## config.mk

```make
export PLATFORM = ihp-sg13g2
export DESIGN_NAME = plusarg_timeout_ctrl_flat
export DESIGN_NICKNAME = d
export VERILOG_FILES = /design/src/rtl/plusarg_timeout_ctrl_pkg.sv /design/src/rtl/plusarg_timeout_ctrl_if.sv /design/src/rtl/plusarg_timeout_ctrl_tick.sv /design/src/rtl/plusarg_timeout_ctrl.sv /design/src/flat_wrapper.sv
export SDC_FILE = /design/constraint.sdc
export NUM_CORES = 1
export LEC_CHECK = 0
export BUFFER_PORTS_ARGS = -buffer_cell sg13g2_buf_2
export CORE_UTILIZATION = 32
export CTS_CLUSTER_DIAMETER = 30
export CTS_CLUSTER_SIZE = 5
export DETAILED_ROUTE_END_ITERATION = 8
export GPL_ROUTABILITY_DRIVEN = 0
export HOLD_SLACK_MARGIN = 0.12
export SYNTH_ARGS = -nofsm -noshare
export SYNTH_HDL_FRONTEND = slang
export SYNTH_SLANG_ARGS = --single-unit
```

## constraint.sdc

```tcl
create_clock -name clock -period 2.1 [get_ports clock]
set_input_delay 0.105 -clock clock [delete_from_list [all_inputs] [get_ports clock]]
set_output_delay 0.105 -clock clock [all_outputs]
set_load 0.03 [all_outputs]
```

## src/rtl/plusarg_timeout_ctrl_pkg.sv

```systemverilog
// Shared types and constants for the plusarg cycle-limit watchdog.
package plusarg_timeout_pkg;

  typedef enum logic [1:0] {
    IDLE    = 2'd0,
    RUN     = 2'd1,
    PAUSED  = 2'd2,
    EXPIRED = 2'd3
  } state_t;

  localparam int unsigned LIMIT_DISABLED = 0;

endpackage

```

## src/rtl/plusarg_timeout_ctrl_if.sv

```systemverilog
// Runtime limit-override write port (valid/ready).
interface plusarg_timeout_ctrl_if #(
  parameter int WIDTH = 32
);
  logic             wr_valid;
  logic             wr_ready;
  logic [WIDTH-1:0] wr_limit;

  modport master (output wr_valid, output wr_limit, input  wr_ready);
  modport slave  (input  wr_valid, input  wr_limit, output wr_ready);
endinterface

```

## src/rtl/plusarg_timeout_ctrl_tick.sv

```systemverilog
// Count-enable tick source; a 2^PRESCALE_LOG2 prescaler when
// PLUSARG_TIMEOUT_PRESCALE_EN is defined, otherwise a constant tick.
module plusarg_timeout_tick #(
  parameter int PRESCALE_LOG2 = 4
) (
  input  logic clock,
  input  logic reset,
  input  logic clear,
  input  logic enable,
  output logic tick
);

`ifdef PLUSARG_TIMEOUT_PRESCALE_EN
  logic [PRESCALE_LOG2-1:0] pre;

  // Prescaler only advances while counting, so a pause freezes its phase.
  always_ff @(posedge clock) begin
    if (reset || clear) begin
      pre <= '0;
    end else if (enable) begin
      pre <= pre + PRESCALE_LOG2'(1);
    end
  end

  assign tick = enable && (pre == '1);
`else
  localparam int unused_prescale = PRESCALE_LOG2;
  logic unused_in;
  assign unused_in = &{1'b0, clock, reset, clear, enable};
  assign tick = 1'b1;
`endif

endmodule

```

## src/rtl/plusarg_timeout_ctrl.sv

```systemverilog
// Cycle-limit watchdog: limit latched from cfg_limit during reset, runtime
// override via write port. Optional prescaler: PLUSARG_TIMEOUT_PRESCALE_EN.
module plusarg_timeout_ctrl
  import plusarg_timeout_pkg::*;
#(
  parameter int WIDTH         = 32,
  parameter int PRESCALE_LOG2 = 4
) (
  input  logic                   clock,
  input  logic                   reset,
  input  logic [31:0]            cfg_limit,
  plusarg_timeout_ctrl_if.slave  wr,
  input  logic                   kick,
  input  logic                   pause,
  output logic [WIDTH-1:0]       count,
  output state_t                 state,
  output logic                   timeout,
  output logic                   expired
);

  if (WIDTH < 8 || WIDTH > 32) begin : g_bad_width
    $error("plusarg_timeout_ctrl: WIDTH must be within 8..32");
  end

  logic [WIDTH-1:0] limit_q;
  logic [WIDTH-1:0] cfg_w;
  logic [WIDTH-1:0] count_inc;
  logic             wr_fire;
  logic             tick;
  logic             at_limit;

  assign cfg_w       = cfg_limit[WIDTH-1:0];
  assign wr.wr_ready = !reset;
  assign wr_fire     = wr.wr_valid && !reset;
  assign count_inc   = count + WIDTH'(1);
  assign at_limit    = tick && (count_inc == limit_q);

  plusarg_timeout_tick #(
    .PRESCALE_LOG2 (PRESCALE_LOG2)
  ) u_tick (
    .clock  (clock),
    .reset  (reset),
    .clear  (wr_fire || kick),
    .enable (state == RUN),
    .tick   (tick)
  );

  // Priority: reset, accepted write, kick, expiry, pause.
  always_ff @(posedge clock) begin
    timeout <= 1'b0;
    if (reset) begin
      limit_q <= cfg_w;
      count   <= '0;
      expired <= 1'b0;
      state   <= (cfg_w != WIDTH'(LIMIT_DISABLED)) ? RUN : IDLE;
    end else if (wr_fire) begin
      limit_q <= wr.wr_limit;
      count   <= '0;
      expired <= 1'b0;
      state   <= (wr.wr_limit != WIDTH'(LIMIT_DISABLED)) ? RUN : IDLE;
    end else begin
      unique case (state)
        IDLE: begin
          count <= '0;
        end
        RUN: begin
          if (kick) begin
            count <= '0;
          end else if (at_limit) begin
            count   <= limit_q;
            timeout <= 1'b1;
            expired <= 1'b1;
            state   <= EXPIRED;
          end else if (pause) begin
            state <= PAUSED;
          end else if (tick) begin
            count <= count_inc;
          end
        end
        PAUSED: begin
          if (kick) begin
            count <= '0;
          end else if (!pause) begin
            state <= RUN;
          end
        end
        EXPIRED: begin
          if (kick) begin
            count   <= '0;
            expired <= 1'b0;
            state   <= RUN;
          end
        end
        default: state <= IDLE;
      endcase
    end
  end

endmodule

```

## src/flat_wrapper.sv

```systemverilog
// flat-port wrapper written by rule: the top's interface ports become plain ports
module plusarg_timeout_ctrl_flat import plusarg_timeout_pkg::*;
#(
  parameter int WIDTH         = 32,
  parameter int PRESCALE_LOG2 = 4
)
  (clock, reset, cfg_limit, kick, pause, count, state, timeout, expired, wr_wr_valid, wr_wr_limit, wr_wr_ready);
  plusarg_timeout_ctrl_if #(.WIDTH(WIDTH)) wr_i ();
  input  logic clock;
  input  logic reset;
  input  logic [31:0] cfg_limit;
  input  logic kick;
  input  logic pause;
  output logic [WIDTH-1:0] count;
  output state_t state;
  output logic timeout;
  output logic expired;
  input wire logic [$bits(wr_i.wr_valid)-1:0] wr_wr_valid;
  input wire logic [$bits(wr_i.wr_limit)-1:0] wr_wr_limit;
  output wire logic [$bits(wr_i.wr_ready)-1:0] wr_wr_ready;
  assign wr_i.wr_valid = wr_wr_valid;
  assign wr_i.wr_limit = wr_wr_limit;
  assign wr_wr_ready = wr_i.wr_ready;
  plusarg_timeout_ctrl #(.WIDTH(WIDTH), .PRESCALE_LOG2(PRESCALE_LOG2)) u_core (.clock(clock), .reset(reset), .cfg_limit(cfg_limit), .wr(wr_i), .kick(kick), .pause(pause), .count(count), .state(state), .timeout(timeout), .expired(expired));
endmodule
```

==> flow_summary.toml, run 1 <==
[outcome]
outcome = "complete, but fails checks"
violations = "max-fanout violations, negative setup slack"

[detailed_routing]
drc = 0
route.metal3.wl_um = 13700
metal4RoutedLength_um = 1460
drtAntennaViolNets = 0
vias = 6429
wl_metal2_um = 13100
first_iter_violations = 372
vias_per_cell = 5.93
route.detailed.wl_per_inst_um = 26.1
drt-pass1-iter-count = 4
wirelength_um = 28300

[final_layout]
drive_above_1_share = 0.186
antenna_cells = 0
area.growth.synth_to_final_pct = 46.2
final_util = 0.478
final_net_count = 1141
finish.instance_area_um2 = 14100

[sta]
slew_viol_final = 0
fraction_of_the_cycle_the_final_worst_path_needs = 1.05
max-slew-margin-rel = 0.800
setup_slack_ps = -107
number_of_max_fanout_violations_in_the_final_report = 1
fmax_ghz = 0.453
totalNegativeSetupSlack_ps = -2020
clock_skew_ps = 7.02
rsz_0062_raised_after_global_routing = "true"
timing.final.setup_violations = 32
final-hold-violation-count = 0
period_needed_ps = 2210
worstMarginPinSlew_ps = 502

[logic_synthesis]
post_synth_num_cell_types = 33
yosys.cell_count.top_type = "sg13g2_nand2_1"
synth_cells = 704
ys_dominant_reg_cell = "sg13g2_dfrbpq_1"
syn_area_um2 = 9610
synth_area_leader_cell = "sg13g2_dfrbpq_1"
synth_seq_cells = 68
yosys-top-cells-count = "sg13g2_nand2_1 (82), sg13g2_dfrbpq_1 (68), sg13g2_o21ai_1 (62), sg13g2_a21oi_1 (60), sg13g2_and2_1 (51)"
synth.top_cells.by_area = "sg13g2_dfrbpq_1 (35%), sg13g2_nand2_1 (6.2%), sg13g2_o21ai_1 (5.9%)"
synth-seq-area-share = 0.347
avg_synthesized_cell_area_um2 = 13.6
post-synth-top-area-fraction = 0.347
yosys_warnings = 1

[critical_path]
cp_slowest_cell = "sg13g2_or4_1"
critical_path.startpoint_type = "flip-flop"
reg2regPathDepth = 14
worstPathArrival_ps = 2390
number_of_buffer_and_inverter_stages_on_the_critical_path = 5
crit_family = "compound AO/OA/AOI/OAI gates"
timing.critical_path.depth = 14
required_ps = 2290
worstSetupEndpointType = "flip-flop"
max_stage_delay_ps = 300
critical_path_peak_fanout = 7
worstPathCellList = "nand4_1 > buf_2 > or4_1 > buf_1 > o21ai_1 > a22oi_1 > a22oi_1 > nand4_1 > buf_4 > buf_1 > a21oi_2 > buf_2 > a21oi_1 > a21o_1"
worst-setup-path-type = "reg2reg"

[power_and_ir_drop]
power_per_cell_area_nw_per_um2 = 286
seq_power_share = 0.464
p_clk_frac = 0.413
switching_power_uw = 766
finalPower_uw = 4020
cellLeakagePower_uw = 1.05
part_of_the_power_in_combinational_logic = 0.124
power.internal_uw = 3250
ir_worst_vdd_mv = 6.67
switching_share = 0.191

[clock_tree]
cts_tree = "done"
h_tree_levels = 4
numCtsBuffers = 17
clkSlewWorstSetupHoldPaths_ps = 30
cts.path.max_buffers = 2
cts.sinks = 68
cts_root_buffer = "sg13g2_buf_8"
worstSkewPairLatency_ps = 300

[floorplan]
design.die.area_um2 = 43400
tapcell.inserted = 0
floorplan.die.width_um = 208
rows = 45
die_h_um = 208
top_level_ports = 106
initial_utilization = 0.327
core_area_um2 = 29400

[placement]
hpwl_um = 22200
numPortBuffers = 105
dpl_cell_area_um2 = 11600

[global_routing]
grt_start_max_net_pins = 17
number_of_global_route_vias_before_repair = 6300
initial_antenna_violation_count = 0
global_route.usage.total = 0.0882
wire_length_of_the_first_global_routing_pass_um = 42900
overflow = 0

[worst_hold_path]
timing.hold.worst.class = "in2reg"
cell_depth_of_the_worst_min_delay_path = 4

[flow_run]
max-cap-violations = 0
cell type report:
class	count	area, um2
Clock buffer	20	771
Clock inverter	12	65.3
Fill cell	1774	15300
Inverter	23	125
Multi-Input combinational cell	548	5700
Sequential cell	68	3350
Tie cell	68	494
Timing Repair Buffer	346	3540
kinds of logic (layout without fill, tap and decap cells):
| logic type | count (synthesis) | in the layout | share of synthesized area |
|---|---|---|---|
| other | 1 | 68 | 0.000755 |
| AOI/OAI and AO/OA | 155 | 155 | 0.160 |
| DFF | 68 | 68 | 0.347 |
| xor gates and xnor gates | 27 | 27 | 0.0408 |
| buffers and inverters | 87 | 401 | 0.0799 |
| and+or+nand+nor | 351 | 351 | 0.343 |
| muxes | 15 | 15 | 0.0283 |
power by group through the flow:
stage | clock network, uW | registers, uW | logic [uW]
after global routing | 1750 | 1870 | 540
final | 1660 | 1860 | 497
after global placement | 0 | 1880 | 359
after CTS | 1690 | 1860 | 478
after floorplan | 0 | 1870 | 230
after detailed placement | 0 | 1880 | 362
worst register-to-register path, stage delays in order (launching register included):
cell	delay [ps]
sg13g2_dfrbpq_2	190
sg13g2_nand4_1	130
sg13g2_buf_2	140
sg13g2_or4_1	310
sg13g2_buf_1	110
sg13g2_o21ai_1	120
sg13g2_a22oi_1	150
sg13g2_a22oi_1	160
sg13g2_nand4_1	150
sg13g2_buf_4	120
sg13g2_buf_1	80
sg13g2_a21oi_2	90
sg13g2_buf_2	130
sg13g2_a21oi_1	80
sg13g2_a21o_1	140
metal layers:
layer   part of all wire  global-route usage
Metal4             0.052             0.00379
Metal5                 0                   0
Metal3              0.48               0.153
Metal2              0.46               0.201
metrics by stage:
stage	instances	setup slack, ps	hold slack (ps)
6_report	1085	-107	156
2_1_floorplan	771	5.65	201
3_5_place_dp	956	-173	284
4_1_cts	1079	-16.2	145
3_3_place_gp	956	-193	281
5_1_grt	1085	-197	162
registers in the layout, summed over array words and instances, names as in the netlist:
name            cells
u_core.count       32
u_core.timeout      1
u_core.limit_q     32
u_core.expired      1
u_core.state        2
placed cells by master (no fill, tap or decap), drive strengths merged:
cell,n
nand2,83
dfrbpq,68
a221oi,11
inv,35
or3,6
nor4,39
o21ai,62
nand4,41
and4,8
a21o,14
mux2,15
xnor2,17
and3,4
tiehi,68
and2,51
nor2b,13
nand2b,11
nor3,17
xor2,10
nor2,32
a21oi,62
or2,9
nand3b,7
or4,7
buf,296
a22oi,6
dlygate4sd3,70
nand3,23
what timing repair did:
item,CTS,global route
gates cloned,0,0
hold endpoints to repair,35,0
hold buffers,70,0
gates resized for setup,26,21
pin swaps,18,24
endpoints found under the setup margin,33,36
setup buffers,22,12
path summary, 6_finish.rpt:
kind,start,slack (ps),to
max reg2reg,u_core.count[3],-110,u_core.count[10]
min reg2reg,u_core.expired,310,u_core.expired
max,u_core.count[3],-110,u_core.count[10]
min,wr_wr_limit[11],160,u_core.state[0]
Power figures use the tool's default switching activity.
==> run 2, diff against run 1 <==
==> constraint.sdc (replaced) <==
create_clock -name clock -period 1.75 [get_ports clock]
set_input_delay 0.0875 -clock clock [delete_from_list [all_inputs] [get_ports clock]]
set_output_delay 0.0875 -clock clock [all_outputs]
set_load 0.1 [all_outputs]
==> run 2 against run 1 <==
  * The run still ends with max-fanout violations, negative setup slack unresolved
  * Maximum frequency up 1.7%
  * Count of clock-buffer cells in the layout down 1
  * Worst hold slack better by 15 ps
  * Global-route usage increased by 0.20 points
  * Clock power is 20% higher
  * Worst setup slack got worse by 310 ps
  * Die area unchanged
  * Final area grew 5.2%
  * Non-clock buffer count grew 62
  * Sequential share of layout area decreased by 1.0 points
  * Via count rose by 3.0%
  * Register-to-register slack got worse by 310 ps
  * Critical path type unchanged
  * Critical endpoint is now u_core.count[1]
==> flow_summary.toml, run 2 (synthesis gave the netlist of run 1 again) <==
[clock_tree]
cts_root_buffer = "sg13g2_buf_8"
h_tree_levels = 4
numCtsBuffers = 17
cts.path.max_buffers = 2
clkSlewWorstSetupHoldPaths_ps = 30
cts.sinks = 68
cts_tree = "done"
worstSkewPairLatency_ps = 300

[power_and_ir_drop]
cellLeakagePower_uw = 1.02
finalPower_uw = 4880
power_per_cell_area_nw_per_um2 = 330
ir_worst_vdd_mv = 9.18

[global_routing]
initial_antenna_violation_count = 0
wire_length_of_the_first_global_routing_pass_um = 43800
number_of_global_route_vias_before_repair = 6560
overflow = 0
global_route.usage.total = 0.0902
grt_start_max_net_pins = 17

[detailed_routing]
route.detailed.wl_per_inst_um = 25.4
first_iter_violations = 439
drt-pass1-iter-count = 5
route.metal3.wl_um = 13300
metal4RoutedLength_um = 1690
drc = 0
drtAntennaViolNets = 0
wl_metal2_um = 14200
vias = 6622
vias_per_cell = 5.78
wirelength_um = 29100

[final_layout]
area.growth.synth_to_final_pct = 53.8
drive_above_1_share = 0.209
layout_commonest_cell = "sg13g2_buf_1"
final_net_count = 1203
antenna_cells = 0
layout.filler_cells = 1711
mostFrequentLayoutCells = "sg13g2_buf_1 (178), sg13g2_buf_2 (131), sg13g2_nand2_1 (78)"
layout_top_registers = "u_core.count: 32 flops, u_core.limit_q: 32 flops, u_core.state: 2 flops"

[worst_hold_path]
cell_depth_of_the_worst_min_delay_path = 4
hold_path_start = "wr_wr_limit[11]"
hold_path_end = "u_core.state[0]"
timing.hold.worst.class = "in2reg"

[outcome]
outcome = "complete, but fails checks"
violations = "max-fanout violations, negative setup slack"

[flow_run]
max-cap-violations = 0

[placement]
numPortBuffers = 105
hpwl_um = 23000

[sta]
slew_viol_final = 0
timing.final.setup_violations = 36
totalNegativeSetupSlack_ps = -13180
setup_slack_ps = -421
clock_skew_ps = 5.80
number_of_max_fanout_violations_in_the_final_report = 1
rsz_0062_raised_after_global_routing = "true"
worstMarginPinSlew_ps = 575
final-hold-violation-count = 0
period_needed_ps = 2170
max-slew-margin-rel = 0.770
fraction_of_the_cycle_the_final_worst_path_needs = 1.24
fmax_ghz = 0.461

[critical_path]
worst_r2r_startpoint = "u_core.count[14]"
required_ps = 1930
worstPathArrival_ps = 2350
worst-setup-path-type = "reg2reg"
rrSetupSlack_ps = -420
reg2reg_to = "u_core.count[1]"
reg2regPathDepth = 15
critical_path.startpoint_type = "flip-flop"
worstPathCellList = "nand4_1 > buf_4 > nor4_2 > buf_1 > buf_1 > nand4_1 > buf_2 > mux2_1 > a22oi_1 > nand4_1 > buf_4 > a21oi_2 > buf_2 > and2_1 > mux2_1"
max_stage_delay_ps = 180
critical_path_peak_fanout = 5
critical-path-top-cell-by-count = "sg13g2_nand4_1"
worstSetupEndpointType = "flip-flop"
cp_slowest_cell = "sg13g2_dfrbpq_2"

[floorplan]
rows = 45
die_h_um = 208
tapcell.inserted = 0
initial_utilization = 0.327
core_area_um2 = 29400
design.die.area_um2 = 43400
top_level_ports = 106
floorplan.die.width_um = 208
[run 2: cell types whose count changed in the layout (fill, tap and decap cells not counted), sizes merged]
cell         change
buf             +58
dlygate4sd3      +3
[run 2: cell type report]
type | instances | area (um2) | share of cell area
inverters | 23 | 125 | 0.00847
repair buffers | 408 | 4220 | 0.285
flip-flops and latches | 68 | 3380 | 0.229
clock inverters | 12 | 65.3 | 0.00442
clock buffers | 19 | 764 | 0.0517
multi-input cells | 548 | 5730 | 0.388
tie cells | 68 | 494 | 0.0334
[run 2: worst max path at each step]
stage	startpoint	to	slack, ps	cells after the start
floorplan	u_core.count[2]	u_core.count[4]	-460	13
global placement	u_core.count[3]	u_core.count[3]	-490	13
detailed placement	u_core.count[3]	u_core.count[18]	-460	13
CTS	u_core.count[0]	u_core.count[26]	-350	13
global route	u_core.count[6]	u_core.count[0]	-520	15
finish	u_core.count[14]	u_core.count[1]	-420	15
[run 2: critical path, delay by kind of cell (launching register included)]
kind,cells,cell delay (ps)
compound gates,2,220
flops,1,180
mux,2,250
buf+inv,6,750
simple gates,5,670
[run 2: power by group]
group	total [uW]	internal, uW	switching (uW)
clock	2000	1400	596
combinational	656	333	322
sequential	2230	2190	44.2
[run 2: layer usage]
metal | vias to the layer above | share of wire | track usage
Metal1 | 3374 | - | -
Metal2 | 2977 | 0.49 | 0.219
Metal3 | 271 | 0.45 | 0.147
Metal4 | 0 | 0.058 | 0.00225
Metal5 | - | 0 | 0
[run 2: repair_timing]
action	4_1_cts	5_1_grt
setup buffers	24	10
hold endpoints to repair	35	0
gates cloned	0	0
setup endpoints to repair	36	41
hold buffers	73	0
resized for setup	41	30
pin swaps	23	27
[run 2: metrics by stage]
stage	setup slack, ps	hold WS, ps	cell area (um2)	instances	util
final	-421	171	14800	1146	0.503
after CTS	-351	139	14600	1140	0.495
after floorplan	-462	183	10300	771	-
after global routing	-524	158	14800	1146	0.503
after detailed placement	-458	266	12200	1019	0.415
after global placement	-494	265	12200	1019	0.415
==> run 3, diff against run 2 <==
SKIP_LAST_GASP = 1   (was unset)
==> run 3 against run 2 <==
  * The run still ends with max-fanout violations, negative setup slack unresolved
  * Sequential power about the same
  * Sequential share of layout area up 0.13 points
  * Register-to-register slack worse by 30 ps
  * Die area unchanged
  * Worst hold slack worse by 2.1 ps
  * Flip-flop and latch count unchanged
  * Worst setup slack worse by 31 ps
  * Critical endpoint unchanged
  * Highest routed layer is now Metal5
==> flow_summary.toml, run 3 (synthesis gave the netlist of run 1 again) <==
[sta]
number_of_max_fanout_violations_in_the_final_report = 1
slew_viol_final = 0
fmax_ghz = 0.454
max-slew-margin-rel = 0.803
setup_slack_ps = -452
totalNegativeSetupSlack_ps = -14120
fraction_of_the_cycle_the_final_worst_path_needs = 1.26
worstMarginPinSlew_ps = 494
final-hold-violation-count = 0
clock_skew_ps = 5.52
timing.final.setup_violations = 36
period_needed_ps = 2200
rsz_0062_raised_after_global_routing = "true"

[worst_hold_path]
cell_depth_of_the_worst_min_delay_path = 4
hold_path_end = "u_core.state[0]"
timing.hold.worst.class = "in2reg"
hold_path_start = "wr_wr_limit[11]"

[placement]
hpwl_um = 23000
worst_setup_slack_after_placement_ps = -458
numPortBuffers = 105

[global_routing]
grt_start_max_net_pins = 17
initial_antenna_violation_count = 0
global_route.usage.total = 0.0904
overflow = 0
wire_length_of_the_first_global_routing_pass_um = 43900
number_of_global_route_vias_before_repair = 6568

[final_layout]
multiInputGateArea_um2 = 5730
seqCellArea_um2 = 3380
layout_top_registers = "u_core.count: 32 flops, u_core.limit_q: 32 flops, u_core.state: 2 flops"
final_net_count = 1199
drive_above_1_share = 0.207
layout_commonest_cell = "sg13g2_buf_1"
mostFrequentLayoutCells = "sg13g2_buf_1 (176), sg13g2_buf_2 (131), sg13g2_nand2_1 (80)"
area.growth.synth_to_final_pct = 52.9
antenna_cells = 0
layout.filler_cells = 1715

[floorplan]
rows = 45
initial_utilization = 0.327
core_area_um2 = 29400
die_h_um = 208
tapcell.inserted = 0
floorplan.die.width_um = 208
top_level_ports = 106
design.die.area_um2 = 43400

[critical_path]
worstPathArrival_ps = 2380
reg2regPathDepth = 13
worst_r2r_startpoint = "u_core.count[10]"
reg2reg_to = "u_core.count[1]"
rrSetupSlack_ps = -450
required_ps = 1930
critical_path_peak_fanout = 6
worstSetupEndpointType = "flip-flop"
critical_path.startpoint_type = "flip-flop"
worst-setup-path-type = "reg2reg"

[outcome]
outcome = "complete, but fails checks"
violations = "max-fanout violations, negative setup slack"

[power_and_ir_drop]
ir_worst_vdd_mv = 9.88
finalPower_uw = 4880
power_per_cell_area_nw_per_um2 = 332
cellLeakagePower_uw = 1.03

[clock_tree]
numCtsBuffers = 17
cts_root_buffer = "sg13g2_buf_8"
cts_tree = "done"
h_tree_levels = 4
worstSkewPairLatency_ps = 300
clkSlewWorstSetupHoldPaths_ps = 30
cts.sinks = 68
cts.path.max_buffers = 2

[detailed_routing]
drt-pass1-iter-count = 7
route.detailed.wl_per_inst_um = 25.6
drc = 0
vias = 6689
first_iter_violations = 415
vias_per_cell = 5.86
wirelength_um = 29200
drtAntennaViolNets = 0

[flow_run]
max-cap-violations = 0
-- run 3: worst max path at each step --
stage                     start  slack, ps  cells past startpoint                to
2_1_floorplan   u_core.count[2]       -460                     13   u_core.count[4]
3_3_place_gp    u_core.count[3]       -490                     13   u_core.count[3]
3_5_place_dp    u_core.count[3]       -460                     13  u_core.count[18]
4_1_cts         u_core.count[0]       -350                     13  u_core.count[26]
5_1_grt        u_core.count[10]       -570                     14   u_core.count[0]
6_report       u_core.count[10]       -450                     13   u_core.count[1]
-- run 3: critical path, stage by stage (launching register included) --
cell	delay, ps
sg13g2_dfrbpq_2	180
sg13g2_buf_1	120
sg13g2_buf_1	170
sg13g2_nand4_1	160
sg13g2_nor4_2	200
sg13g2_xnor2_1	180
sg13g2_nand4_1	180
sg13g2_nor4_1	140
sg13g2_nand4_1	150
sg13g2_buf_4	130
sg13g2_a21oi_2	130
sg13g2_buf_2	140
sg13g2_and2_1	100
sg13g2_mux2_1	100
-- run 3: final cells by class --
cell class	instances	area share
clock inverters	12	0.00445
inverters	23	0.00852
clock buffers	19	0.0520
tie cells	68	0.0336
flip-flops and latches	68	0.230
multi-input cells	548	0.390
repair buffers	404	0.282
-- run 3: metal layers --
layer	routed length [um]	vias up	global-route usage
Metal5	1	-	0
Metal4	1840	2	0.00246
Metal3	13300	304	0.147
Metal2	14000	3016	0.219
Metal1	-	3367	-
-- run 3: through the flow --
stage	cell area [um2]	utilization	instances	hold slack [ps]
finish	14700	0.500	1142	169
global route	14700	0.500	1142	158
CTS	14500	0.495	1140	139
detailed placement	12200	0.415	1019	266
global placement	12200	0.415	1019	265
floorplan	10300	-	771	183
-- run 3: timing repair --
item                       in CTS  in global routing
hold endpoints to repair       35                  0
hold buffers                   73                  0
setup endpoints to repair      36                 41
setup buffers                  24                  5
gates resized for setup        39                 21
pin swaps                      22                 13
-- run 3: report_power, final --
part           internal, uW  total (uW)  switching (uW)
Sequential             2190        2230            43.9
Combinational           335         657             322
Clock                  1400        2000             595
Total                  3920        4880             961
